[src/rtl/mem_access_unit_pkg.sv]
// Shared definitions for the load/store front end: memory op codes, FSM
// states and the alignment / lane-merge helpers.
package mem_access_unit_pkg;

    typedef enum logic [2:0] {
        OP_LW  = 3'd0,
        OP_LH  = 3'd1,
        OP_LHU = 3'd2,
        OP_LB  = 3'd3,
        OP_LBU = 3'd4,
        OP_SW  = 3'd5,
        OP_SH  = 3'd6,
        OP_SB  = 3'd7
    } memOp_e;

    typedef enum logic {
        IDLE   = 1'b0,
        RMW_WR = 1'b1
    } rmwState_e;

    // Word ops need a 4-byte aligned address, halfword ops a 2-byte one.
    function automatic logic isMisaligned(input logic [2:0] op, input logic [1:0] off);
        logic bad;
        case (op)
            OP_LW, OP_SW:         bad = (off != 2'b00);
            OP_LH, OP_LHU, OP_SH: bad = off[0];
            default:              bad = 1'b0;
        endcase
        return bad;
    endfunction

    // Replace one big-endian lane of 'word' with the low bits of 'data'.
    function automatic logic [31:0] mergeLane(input logic [31:0] word, input logic [1:0] off,
                                              input logic [2:0] op, input logic [15:0] data);
        logic [31:0] merged;
        merged = word;
        if (op == OP_SH) begin
            if (off[1] == 1'b0) merged[31:16] = data;
            else                merged[15:0]  = data;
        end else begin
            case (off)
                2'b00:   merged[31:24] = data[7:0];
                2'b01:   merged[23:16] = data[7:0];
                2'b10:   merged[15:8]  = data[7:0];
                default: merged[7:0]   = data[7:0];
            endcase
        end
        return merged;
    endfunction

endpackage

[src/rtl/mem_access_unit_if.sv]
// Word-wide DataMemory bus: the access unit is master, the memory is slave.
interface mem_access_unit_if #(parameter int ADDR_W = 32);
    logic [ADDR_W-1:0] MemAddress;
    logic [31:0]       MemWriteData;
    logic              MemWrite;
    logic              MemRead;
    logic [31:0]       MemReadData;

    modport master (output MemAddress, MemWriteData, MemWrite, MemRead, input MemReadData);
    modport slave  (input MemAddress, MemWriteData, MemWrite, MemRead, output MemReadData);
endinterface

[src/rtl/mem_access_unit_load_extract.sv]
// Selects the addressed big-endian lane of a memory word and extends it
// to 32 bits according to the load op. Purely combinational.
module mem_access_unit_load_extract
    import mem_access_unit_pkg::*;
(
    input  logic [31:0] word,
    input  logic [1:0]  offset,
    input  logic [2:0]  op,
    output logic [31:0] loadData
);
    logic [7:0]  byteLane_s;
    logic [15:0] halfLane_s;

    // Lane select and sign/zero extension.
    always_comb begin
        case (offset)
            2'b00:   byteLane_s = word[31:24];
            2'b01:   byteLane_s = word[23:16];
            2'b10:   byteLane_s = word[15:8];
            default: byteLane_s = word[7:0];
        endcase
        halfLane_s = offset[1] ? word[15:0] : word[31:16];
        case (op)
            OP_LW:   loadData = word;
            OP_LH:   loadData = {{16{halfLane_s[15]}}, halfLane_s};
            OP_LHU:  loadData = {16'h0000, halfLane_s};
            OP_LB:   loadData = {{24{byteLane_s[7]}}, byteLane_s};
            OP_LBU:  loadData = {24'h000000, byteLane_s};
            default: loadData = 32'h0000_0000;
        endcase
    end
endmodule

[src/rtl/mem_access_unit.sv]
// Load/store front end between EX/MEM and DataMemory. Loads and SW complete
// in one cycle; SH/SB run a read-modify-write that stalls the pipe one cycle.
module mem_access_unit
    import mem_access_unit_pkg::*;
#(
    parameter int ADDR_W     = 32,
    parameter int STALLCNT_W = 16
) (
    input  logic                  Clk,
    input  logic                  Reset,
    input  logic                  MemAccess,
    input  logic [2:0]            MemOp,
    input  logic [ADDR_W-1:0]     Address,
    input  logic [31:0]           StoreData,
    mem_access_unit_if.master     memBus,
    output logic [31:0]           LoadData,
    output logic                  Stall,
    output logic                  AddrError,
    output logic [STALLCNT_W-1:0] StallCount
);
    localparam logic [STALLCNT_W-1:0] CNT_ONE = {{(STALLCNT_W-1){1'b0}}, 1'b1};
    localparam logic [STALLCNT_W-1:0] CNT_MAX = {STALLCNT_W{1'b1}};

    rmwState_e             state_r;
    logic [31:0]           mergeWord_r;
    logic [2:0]            heldOp_r;
    logic [ADDR_W-1:0]     heldAddr_r;
    logic [15:0]           heldData_r;
    logic                  addrError_r;
    logic [STALLCNT_W-1:0] stallCount_r;

    logic                  misaligned_s;
    logic [31:0]           extracted_s;
    logic [ADDR_W-1:0]     memAddress_s;
    logic [31:0]           memWriteData_s;
    logic                  memWrite_s;
    logic                  memRead_s;
    logic [31:0]           loadData_s;
    logic                  stall_s;

    mem_access_unit_load_extract u_loadExtract (
        .word     (memBus.MemReadData),
        .offset   (Address[1:0]),
        .op       (MemOp),
        .loadData (extracted_s)
    );

    // Decode the current request (or the pending RMW write) into bus controls.
    always_comb begin
        memAddress_s   = '0;
        memWriteData_s = 32'h0000_0000;
        memWrite_s     = 1'b0;
        memRead_s      = 1'b0;
        loadData_s     = 32'h0000_0000;
        stall_s        = 1'b0;
        misaligned_s   = MemAccess && isMisaligned(MemOp, Address[1:0]);
        if (state_r == RMW_WR) begin
            // Second half of SH/SB: write the merged word, request inputs ignored.
            memAddress_s   = {heldAddr_r[ADDR_W-1:2], 2'b00};
            memWriteData_s = mergeLane(mergeWord_r, heldAddr_r[1:0], heldOp_r, heldData_r);
            memWrite_s     = 1'b1;
        end else if (MemAccess && !misaligned_s) begin
            memAddress_s = {Address[ADDR_W-1:2], 2'b00};
            case (MemOp)
                OP_SW: begin
                    memWrite_s     = 1'b1;
                    memWriteData_s = StoreData;
                end
                OP_SH, OP_SB: begin
                    memRead_s = 1'b1;
                    stall_s   = 1'b1;
                end
                default: begin
                    memRead_s  = 1'b1;
                    loadData_s = extracted_s;
                end
            endcase
        end else begin
            memAddress_s = '0;
        end
    end

    // FSM plus the RMW capture registers, error pulse and stall counter.
    always_ff @(posedge Clk or negedge Reset) begin
        if (!Reset) begin
            state_r      <= IDLE;
            mergeWord_r  <= 32'h0000_0000;
            heldOp_r     <= 3'd0;
            heldAddr_r   <= '0;
            heldData_r   <= 16'h0000;
            addrError_r  <= 1'b0;
            stallCount_r <= '0;
        end else begin
            addrError_r <= (state_r == IDLE) && misaligned_s;
            if (stall_s && (stallCount_r != CNT_MAX)) begin
                stallCount_r <= stallCount_r + CNT_ONE;
            end
            case (state_r)
                IDLE: begin
                    if (stall_s) begin
                        mergeWord_r <= memBus.MemReadData;
                        heldOp_r    <= MemOp;
                        heldAddr_r  <= Address;
                        heldData_r  <= StoreData[15:0];
                        state_r     <= RMW_WR;
                    end else begin
                        state_r <= IDLE;
                    end
                end
                RMW_WR:  state_r <= IDLE;
                default: state_r <= IDLE;
            endcase
        end
    end

    assign memBus.MemAddress   = memAddress_s;
    assign memBus.MemWriteData = memWriteData_s;
    assign memBus.MemWrite     = memWrite_s;
    assign memBus.MemRead      = memRead_s;
    assign LoadData            = loadData_s;
    assign Stall               = stall_s;
    assign AddrError           = addrError_r;
    assign StallCount          = stallCount_r;

endmodule

[src/flat_wrapper.sv]
// flat-port wrapper written by rule: the top's interface ports become plain ports
module mem_access_unit_flat import mem_access_unit_pkg::*;
#(
    parameter int ADDR_W     = 32,
    parameter int STALLCNT_W = 16
)
  (Clk, Reset, MemAccess, MemOp, Address, StoreData, LoadData, Stall, AddrError, StallCount, memBus_MemAddress, memBus_MemWriteData, memBus_MemWrite, memBus_MemRead, memBus_MemReadData);
  mem_access_unit_if #(.ADDR_W(ADDR_W)) memBus_i ();
  input  logic Clk;
  input  logic Reset;
  input  logic MemAccess;
  input  logic [2:0] MemOp;
  input  logic [ADDR_W-1:0] Address;
  input  logic [31:0] StoreData;
  output logic [31:0] LoadData;
  output logic Stall;
  output logic AddrError;
  output logic [STALLCNT_W-1:0] StallCount;
  output wire logic [$bits(memBus_i.MemAddress)-1:0] memBus_MemAddress;
  output wire logic [$bits(memBus_i.MemWriteData)-1:0] memBus_MemWriteData;
  output wire logic [$bits(memBus_i.MemWrite)-1:0] memBus_MemWrite;
  output wire logic [$bits(memBus_i.MemRead)-1:0] memBus_MemRead;
  input wire logic [$bits(memBus_i.MemReadData)-1:0] memBus_MemReadData;
  assign memBus_MemAddress = memBus_i.MemAddress;
  assign memBus_MemWriteData = memBus_i.MemWriteData;
  assign memBus_MemWrite = memBus_i.MemWrite;
  assign memBus_MemRead = memBus_i.MemRead;
  assign memBus_i.MemReadData = memBus_MemReadData;
  mem_access_unit #(.ADDR_W(ADDR_W), .STALLCNT_W(STALLCNT_W)) u_core (.Clk(Clk), .Reset(Reset), .MemAccess(MemAccess), .MemOp(MemOp), .Address(Address), .StoreData(StoreData), .memBus(memBus_i), .LoadData(LoadData), .Stall(Stall), .AddrError(AddrError), .StallCount(StallCount));
endmodule
[config.mk]
export PLATFORM = asap7
export DESIGN_NAME = mem_access_unit_flat
export DESIGN_NICKNAME = d
export VERILOG_FILES = /design/src/rtl/mem_access_unit_pkg.sv /design/src/rtl/mem_access_unit_if.sv /design/src/rtl/mem_access_unit_load_extract.sv /design/src/rtl/mem_access_unit.sv /design/src/flat_wrapper.sv
export SDC_FILE = /design/constraint.sdc
export NUM_CORES = 1
export LEC_CHECK = 0
export ABC_AREA = 1
export BUFFER_PORTS_ARGS = -buffer_cell BUFx2_ASAP7_75t_R
export CAP_MARGIN = 5
export CORE_MARGIN = 2
export CORE_UTILIZATION = 58
export CORNER = TC
export CTS_CLUSTER_SIZE = 10
export DETAILED_ROUTE_END_ITERATION = 8
export PLACE_DENSITY = 0.9
export SYNTH_ARGS = -nofsm -noshare
export SYNTH_HDL_FRONTEND = slang
export SYNTH_SLANG_ARGS = --single-unit
[constraint.sdc]
# times in ps, capacitances in fF
create_clock -name Clk -period 560 [get_ports Clk]
set_clock_uncertainty 15 [all_clocks]
set_input_delay 0 -clock Clk [delete_from_list [all_inputs] [get_ports Clk]]
set_output_delay 0 -clock Clk [all_outputs]
set_load 5 [all_outputs]
[asap7_excerpts/config.mk]
# From asap7/config.mk (excerpt)
# A value set with ?= is a default, which the design's own settings replace.
export DONT_USE_CELLS          = *x1p*_ASAP7* *xp*_ASAP7*
export DONT_USE_CELLS          += SDF* ICG*
export IO_PLACER_H             ?= M4
export IO_PLACER_V             ?= M5
export PLACE_DENSITY ?= 0.60
export MIN_ROUTING_LAYER       ?= M2
export MIN_CLK_ROUTING_LAYER   ?= M4
export MAX_ROUTING_LAYER       ?= M7
[asap7_excerpts/tech.lef]
# From asap7/lef/asap7_tech_1x_201209.lef (excerpt)
LAYER M2
  TYPE ROUTING ;
  DIRECTION HORIZONTAL ;
  WIDTH 0.018 ;
  PITCH 0.045 0.036 ;
END M2
LAYER M3
  TYPE ROUTING ;
  DIRECTION VERTICAL ;
  PITCH 0.036 ;
  WIDTH 0.018 ;
END M3
LAYER M4
  TYPE ROUTING ;
  DIRECTION HORIZONTAL ;
  PITCH 0.048 ;
  WIDTH 0.024 ;
END M4
LAYER M5
  TYPE ROUTING ;
  DIRECTION VERTICAL ;
  PITCH 0.048 ;
  WIDTH 0.024 ;
END M5
LAYER M6
  TYPE ROUTING ;
  DIRECTION HORIZONTAL ;
  PITCH 0.064 ;
  WIDTH 0.032 ;
END M6
LAYER M7
  TYPE ROUTING ;
  DIRECTION VERTICAL ;
  PITCH 0.064 ;
  WIDTH 0.032 ;
  TYPE ROUTING ;
  DIRECTION VERTICAL ;
END M7
# From asap7/lef/asap7sc7p5t_28_R_1x_220121a.lef (excerpt)
SITE asap7sc7p5t
  CLASS CORE ;
  SIZE 0.054 BY 0.270 ;
END asap7sc7p5t
[asap7_excerpts/setRC.tcl]
# From asap7/setRC.tcl (excerpt)
# kohm/um and fF/um, for estimates until the routed wires are extracted.
set_layer_rc -layer M2 -resistance 4.62311E-02 -capacitance 1.84542E-01
set_layer_rc -layer M3 -resistance 3.63251E-02 -capacitance 1.53955E-01
set_layer_rc -layer M4 -resistance 2.03083E-02 -capacitance 1.89434E-01
set_layer_rc -layer M5 -resistance 1.93005E-02 -capacitance 1.71593E-01
set_layer_rc -layer M6 -resistance 1.18619E-02 -capacitance 1.76146E-01
set_layer_rc -layer M7 -resistance 1.25311E-02 -capacitance 1.47030E-01
set_wire_rc -signal -resistance 3.23151E-02 -capacitance 1.73323E-01
set_wire_rc -clock -resistance 5.13971E-02 -capacitance 1.44549E-01
[asap7_excerpts/cells.lib]
/* Parts of the Liberty data used for synthesis and timing (excerpt, values as in the source).
   Cells: for some kinds of gate, the type with the most total area after synthesis. Some cells of
   the worst setup path after layout are included. Some of that path's arcs have their delay table,
   in full. Where several tables fit an arc's edges, the slowest sets its delay; tables that set no
   delay on this path are left out. All files have the units and conditions of the first. Everything
   else is left out. */
/* asap7/lib/NLDM/asap7sc7p5t_AO_RVT_TT_nldm_211120.lib.gz */
library (asap7sc7p5t_AO_RVT_TT_nldm_211120) {
  delay_model : table_lookup;
  capacitive_load_unit (1,ff);
  leakage_power_unit : "1pW";
  time_unit : "1ps";
  voltage_unit : "1V";
  input_threshold_pct_fall : 50;
  input_threshold_pct_rise : 50;
  nom_temperature : 25;
  nom_voltage : 0.7;
  output_threshold_pct_fall : 50;
  output_threshold_pct_rise : 50;
  slew_lower_threshold_pct_fall : 10;
  slew_lower_threshold_pct_rise : 10;
  slew_upper_threshold_pct_fall : 90;
  slew_upper_threshold_pct_rise : 90;
  operating_conditions (PVT_0P7V_25C) {
    process : 1;
    temperature : 25;
    voltage : 0.7;
  }
  lu_table_template (delay_template_7x7_x1) {
    variable_1 : input_net_transition;
    variable_2 : total_output_net_capacitance;
  }
  cell (AO21x1_ASAP7_75t_R) {
    area : 0.08748;
    leakage_power () {
      value : 121.333;
    }
    pin (Y) {
      direction : output;
      function : "(A1 * A2) + (B)";
    }
    pin (A1) {
      direction : input;
      capacitance : 0.556025;
    }
    pin (A2) {
      direction : input;
      capacitance : 0.57002;
    }
    pin (B) {
      direction : input;
      capacitance : 0.570737;
    }
  }
  cell (AO32x1_ASAP7_75t_R) {
    area : 0.11664;
    pin (Y) {
      direction : output;
      function : "(A1 * A2 * A3) + (B1 * B2)";
      timing () {
        related_pin : "B2";
        timing_sense : positive_unate;
        timing_type : combinational;
        when : "(A1 * A2 * !A3 * B1)";
        cell_fall (delay_template_7x7_x1) {
          index_1 ("5, 10, 20, 40, 80, 160, 320");
          index_2 ("0.72, 1.44, 2.88, 5.76, 11.52, 23.04, 46.08");
          values ( \
            "28.6414, 32.1138, 37.8189, 47.9293, 66.9643, 104.47, 179.219", \
            "30.1156, 33.5554, 39.3002, 49.4119, 68.4607, 105.965, 180.709", \
            "33.2229, 36.674, 42.4203, 52.5362, 71.5916, 109.096, 183.842", \
            "39.9461, 43.3726, 49.0534, 59.1734, 78.2181, 115.872, 190.66", \
            "50.4957, 54.0789, 59.9795, 70.2046, 89.2838, 126.811, 201.546", \
            "65.193, 69.0687, 75.1756, 85.5626, 104.737, 142.461, 217.266", \
            "85.2329, 89.6443, 96.2307, 106.996, 126.301, 163.885, 239.143" \
          );
        }
      }
    }
    pin (A1) {
      direction : input;
      capacitance : 0.502399;
    }
    pin (A2) {
      direction : input;
      capacitance : 0.416872;
    }
    pin (A3) {
      direction : input;
      capacitance : 0.465327;
    }
    pin (B1) {
      direction : input;
      capacitance : 0.443051;
    }
    pin (B2) {
      direction : input;
      capacitance : 0.401133;
    }
  }
}
/* asap7/lib/NLDM/asap7sc7p5t_INVBUF_RVT_TT_nldm_220122.lib.gz */
library (asap7sc7p5t_INVBUF_RVT_TT_nldm_211120) {
  lu_table_template (delay_template_7x7_x1) {
    variable_1 : input_net_transition;
    variable_2 : total_output_net_capacitance;
  }
  cell (BUFx2_ASAP7_75t_R) {
    area : 0.0729;
    leakage_power () {
      value : 136.426;
    }
    pin (Y) {
      direction : output;
      function : "A";
    }
    pin (A) {
      direction : input;
      capacitance : 0.534279;
    }
  }
  cell (INVx1_ASAP7_75t_R) {
    area : 0.04374;
    pin (Y) {
      direction : output;
      function : "!A";
      timing () {
        related_pin : "A";
        timing_sense : negative_unate;
        timing_type : combinational;
        cell_fall (delay_template_7x7_x1) {
          index_1 ("5, 10, 20, 40, 80, 160, 320");
          index_2 ("0.72, 1.44, 2.88, 5.76, 11.52, 23.04, 46.08");
          values ( \
            "6.00518, 8.39622, 13.0781, 22.4237, 41.1426, 78.379, 153.031", \
            "7.71302, 10.1596, 14.8368, 24.1492, 42.761, 80.0613, 154.617", \
            "10.1061, 13.3743, 18.4017, 27.697, 46.399, 83.5346, 158.105", \
            "13.269, 17.8226, 24.5832, 35.049, 53.655, 90.7296, 165.181", \
            "17.3575, 23.7179, 33.1966, 47.1425, 68.0362, 105.158, 179.514", \
            "22.5185, 31.2389, 44.3655, 63.7283, 92.1292, 134.491, 208.906", \
            "28.6074, 40.4989, 58.5851, 85.3283, 124.678, 182.428, 267.697" \
          );
        }
      }
    }
    pin (A) {
      direction : input;
      capacitance : 0.619928;
    }
  }
}
/* asap7/lib/NLDM/asap7sc7p5t_OA_RVT_TT_nldm_211120.lib.gz */
library (asap7sc7p5t_OA_RVT_TT_nldm_211120) {
  cell (OA21x2_ASAP7_75t_R) {
    area : 0.10206;
    leakage_power () {
      value : 177.822;
    }
    pin (Y) {
      direction : output;
      function : "(A1 * B) + (A2 * B)";
    }
    pin (A1) {
      direction : input;
      capacitance : 0.554684;
    }
    pin (A2) {
      direction : input;
      capacitance : 0.584891;
    }
    pin (B) {
      direction : input;
      capacitance : 0.572654;
    }
  }
}
/* asap7/lib/NLDM/asap7sc7p5t_SEQ_RVT_TT_nldm_220123.lib */
library (asap7sc7p5t_SEQ_RVT_TT_nldm_220123) {
  cell (DFFASRHQNx1_ASAP7_75t_R) {
    area : 0.37908;
    leakage_power () {
      value : 288.555;
    }
    pin (QN) {
      direction : output;
      function : "IQN";
    }
    pin (CLK) {
      direction : input;
      capacitance : 0.462899;
    }
    pin (D) {
      direction : input;
      capacitance : 0.561679;
    }
    pin (RESETN) {
      direction : input;
      capacitance : 0.73979;
    }
    pin (SETN) {
      direction : input;
      capacitance : 1.07945;
    }
    ff (IQN,IQNN) {
      clear : "!SETN";
      clocked_on : "CLK";
      next_state : "!D";
      preset : "!RESETN";
    }
  }
}
/* asap7/lib/NLDM/asap7sc7p5t_SIMPLE_RVT_TT_nldm_211120.lib.gz */
library (asap7sc7p5t_SIMPLE_RVT_TT_nldm_211120) {
  cell (NAND2x1_ASAP7_75t_R) {
    area : 0.08748;
    leakage_power () {
      value : 91.2355;
    }
    pin (Y) {
      direction : output;
      function : "(!A) + (!B)";
    }
    pin (A) {
      direction : input;
      capacitance : 0.990183;
    }
    pin (B) {
      direction : input;
      capacitance : 0.990331;
    }
  }
}
Cells and area after synthesis, for the excerpt's cell types
- cells by type (cell type ; count ; area (sq um)):
    DFFASRHQNx1 ; 101 ; 38.287
    NAND2x1 ; 161 ; 14.084
    OA21x2 ; 96 ; 9.798
    AO21x1 ; 82 ; 7.173
    BUFx2 ; 67 ; 4.884
    AO32x1 ; 39 ; 4.549
    INVx1 ; 79 ; 3.455
    types not in the excerpt (26) ; 292 ; 32.163
    total ; 917 ; 114.395

Worst setup path after layout, arc by arc
Loads are pin plus wire capacitance. Wire resistance can move a delay away from a plain table lookup.
- path type: reg2out
- clock arrival at the launching flip-flop: 68.5 ps
- arc by arc (cell type ; arc ; edge in and out ; wire delay to the input (ps) ; input slew (ps) ; fanout ; output load (fF) ; cell delay (ps) ; output arrival (ps)):
    DFFASRHQNx1 ; CLK -> QN ; rise -> rise ; 0.0 ; 33.0 ; 2 ; 1.91 ; 67.9 ; 136.3
    BUFx3 ; A -> Y ; rise -> rise ; 0.3 ; 31.2 ; 35 ; 42.03 ; 69.0 ; 205.6
    INVx1 ; A -> Y ; rise -> fall ; 16.6 ; 148.4 ; 31 ; 19.63 ; 111.2 ; 333.5
    AO32x1 ; B2 -> Y ; fall -> fall ; 12.8 ; 175.9 ; 1 ; 1.05 ; 69.0 ; 415.2
    BUFx2 ; A -> Y ; fall -> fall ; 0.2 ; 17.7 ; 1 ; 5.57 ; 30.4 ; 445.8
- arrival: 446.6 ps
- data required time: 545.0 ps
- path slack: 98.4 ps

==> metrics.md <==
| Metric | Value |
|---|---|
| GRT Total Usage | around 13% |
| Final hold violations | 0 |
| Post-Synthesis Cells | 917 |
| TritonCTS Buffers | 9 |
| Die area | 326 sq um |
| Family with the most delay on the worst path | buffers and inverters |
| Max-cap violations | 0 |
| First-pass DRT Iterations | 4 |
| IR drop worst, VDD | approximately 0.0024 V |
| CP Cell Sequence | BUFx3 -> INVx1 -> AO32x1 -> BUFx2 |
| R2r setup slk | 160 ps |
| Slew @ Worst Pin | 227 ps |
| Fin. max-slew vios | 0 |
| CP Class | reg -> out |
| Fmax | 2.17 GHz |
| Outcome | completed |
| IO Count | roughly 220 |
| M3 wire length | slightly below 2 mm |
| Fillers | between 700 and 800 |
| Worst Reg-to-Reg Cells | 5 |
| DRT M2 WL | roughly 1.1 mm |
| CTS tree | done |
| Final setup viols | 0 |
| CTS root buf | BUFx4 |
| Tmin final | around 460 ps |
| Worst EP required | approximately 550 ps |
| Max Buffers Root-to-Sink | 2 |
| Clk pwr share | between 15 and 20% |
| Synth top area share | approximately a third |
| IO buf count | 215 |
| Largest area contributor in the netlist | DFFASRHQNx1 |
| Slowest cell on the critical path | INVx1 |
| ANT nets after route | 0 |
| H-tree levels | 3 |
| Initial Util | about three fifths |
| Total vias in the final route | 11897 |
| Combinational share of power | between 50% and 60% |
| Register area share after synthesis | around 33% |
| Worst reg2reg startpoint | u_core.state_r$_DFF_PN0_ |
| Wirelength per Cell | 2.38 um |
| Final period util | around 82% |
| Post-layout nets | around 1600 |
| Largest fanout on the critical path | 35 |
| Area grow syn2layout | 40.8% |
| Largest stage delay on the critical path | between 100 and 150 ps |
| Share of layout cells above drive strength 1 | between 40 and 50% |
| Vias in the first global route | 10219 |
| Hold buffers post-CTS | between 200 and 300 |
| Die height | 18.0 um |
| Final core occ | a little over four fifths |
| Total gr overflow | 0 |
| Reg-to-reg endpoint | u_core.heldData_r[4]$_DFFE_PN0P_ |
| Ant diodes | 0 |
| Highest-count cells in the layout ignoring fill and taps | 567 x BUFx2, 161 x NAND2x1, 101 x DFFASRHQNx1, 101 x TIEHIx1, 96 x OA21x2 |
| P_leak | ~130 nW |
| Synth Warn # | 1 |
| Relative slew slack | between 20 and 30% |
| Internal Power | 490 uW |
| RSZ-0062 raised after global routing | no |
| Switching part of the total | between 40% and 50% |
| Leading post-synthesis cells by cell area | DFFASRHQNx1 33%, NAND2x1 12%, OA21x2 8.6% |
| Global-route wire length before repair | between 5 and 6 mm |
| Synthesized area | between 100 and 150 sq um |
| Via density | between 7 and 8 |
| Sum Neg Setup Slack | 0 ps |
| Reg clk slew, reported paths | a little under 40 ps |
| Hold Crit Class | in -> async |
| Largest net degree at the start of global routing | a little over 80 |
| Routed WL | 3.90 mm |
| M4 wire len | 634 um |
| Core Area | around 190 sq um |
| Die W | about 18 um |
| Row count | 51 |
| WP buf/inv | 3 |
| Reg power frac | between 30% and 40% |
| DP HPWL | approximately 2.3 mm |
| Sink Count | a little over 100 |
| Critical Path AT | around 450 ps |
| Commonest non-fill, non-tap cell in the layout | BUFx2 |
| Startpoint types | register |
| Synth cell types | 33 |
| Detailed Route Iter0 Violations | about 320 |
| Syn_area_per_cell | ~0.12 sq um |
| #FFs+latches synth | approximately 100 |
| Net switching power | 358 uW |
| Clock Latency Late Sink | roughly 70 ps |
| CP Capture Type | output port |
| DR DRC count | 0 |
| Post-CTS Setup Bufs | 0 |
| PwrDens | between 5000 and 6000 nW/um^2 |
| Routability Congestion | approximately 0.57 |
[power by group through the flow]
stage | logic (mW) | clock network [mW] | registers [mW]
2_1_floorplan | 0.295 | 0 | 0.279
3_3_place_gp | 0.343 | 0 | 0.289
3_5_place_dp | 0.348 | 0 | 0.289
4_1_cts | 0.405 | 0.129 | 0.284
5_1_grt | 0.443 | 0.136 | 0.289
6_report | 0.429 | 0.131 | 0.287
[stage by stage]
stage | total power [mW] | setup slack [ps] | cells | hold slack, ps | instance area, sq um
after floorplan | 0.574 | 232 | 1018 | -36.2 | 119
after global placement | 0.632 | 159 | 1271 | 13.3 | 133
after detailed placement | 0.637 | 151 | 1271 | 13.7 | 133
after CTS | 0.818 | 121 | 1545 | -19.5 | 154
after global routing | 0.868 | 91.2 | 1641 | 0.449 | 161
final | 0.848 | 98.4 | 1641 | 1.53 | 161
[cell families after synthesis]
logic type | after synthesis | synth area share [%]
XOR/XNOR | 11 | 1.54
flip-flops | 101 | 33.5
buffers and inverters | 161 | 8.40
other | 2 | 0.0765
AO/OA/AOI/OAI | 345 | 32.7
AND/OR/NAND/NOR | 297 | 23.8
[how the worst max path moves through the flow]
stage                                                  from                           endpoint  slack (ps)  depth (start not counted)
final                              u_core.state_r$_DFF_PN0_               memBus_MemAddress[5]          98                          4
after global routing               u_core.state_r$_DFF_PN0_               memBus_MemAddress[9]          91                          4
after CTS                  u_core.heldAddr_r[1]$_DFFE_PN0P_            memBus_MemWriteData[31]         121                          7
after detailed placement                           MemOp[0]   u_core.heldData_r[4]$_DFFE_PN0P_         151                          9
after global placement                             MemOp[0]  u_core.heldAddr_r[17]$_DFFE_PN0P_         159                          9
after floorplan           u_core.StallCount[10]$_DFFE_PN0P_  u_core.StallCount[13]$_DFFE_PN0P_         232                          8
[registers in the layout, summed over array words and instances, names as in the netlist]
| signal | count |
|---|---|
| u_core.heldAddr_r | 32 |
| u_core.heldOp_r | 3 |
| u_core.StallCount | 16 |
| u_core.AddrError | 1 |
| u_core.mergeWord_r | 32 |
| u_core.state_r | 1 |
| u_core.heldData_r | 16 |
[routing by layer]
| metal | global-route usage (%) | vias to the layer above | part of all wire (%) |
|---|---|---|---|
| M3 | 25.6 | 1319 | 50 |
| M4 | 5.17 | 174 | 16 |
| M1 | - | 4240 | - |
| M7 | 0 | - | 0 |
| M6 | 0 | 0 | 0 |
| M2 | 27.1 | 6164 | 28 |
| M5 | 4.06 | 0 | 5.4 |
[worst min-delay path, cell delays in order]
cell and delay [ps]:
BUFx2 13, BUFx2 15, BUFx2 16, BUFx3 14
BUFx2 22, BUFx3 45
[cells in the mapped netlist]
cell type	instances
AND2x2	47
AND3x1	21
AO21x1	82
AO22x1	15
AO32x1	39
AOI21x1	52
AOI22x1	4
BUFx2	67
BUFx3	8
BUFx4f	1
BUFx6f	1
DFFASRHQNx1	101
INVx1	79
INVx2	4
INVx3	1
NAND2x1	161
NAND2x2	1
NAND3x1	4
NAND3x2	2
NOR2x1	28
NOR2x2	3
NOR3x1	1
NOR3x2	1
OA211x2	1
OA21x2	96
OAI21x1	33
OAI22x1	23
OR2x2	2
OR3x1	26
TIEHIx1	1
TIELOx1	1
XNOR2x2	1
XOR2x2	10
[layout make-up]
cell class                      count  area, sq um  area share [%]
Tie cell                          103         4.51            2.80
Clock buffer                        9        0.919           0.570
Multi-Input combinational cell    653         66.4            41.2
Clock inverter                      7         1.27           0.788
Tap cell                          102         2.97            1.85
Sequential cell                   101         38.3            23.8
Inverter                           84         3.76            2.34
Timing Repair Buffer              582         42.9            26.6
Power figures use the tool's default switching activity.
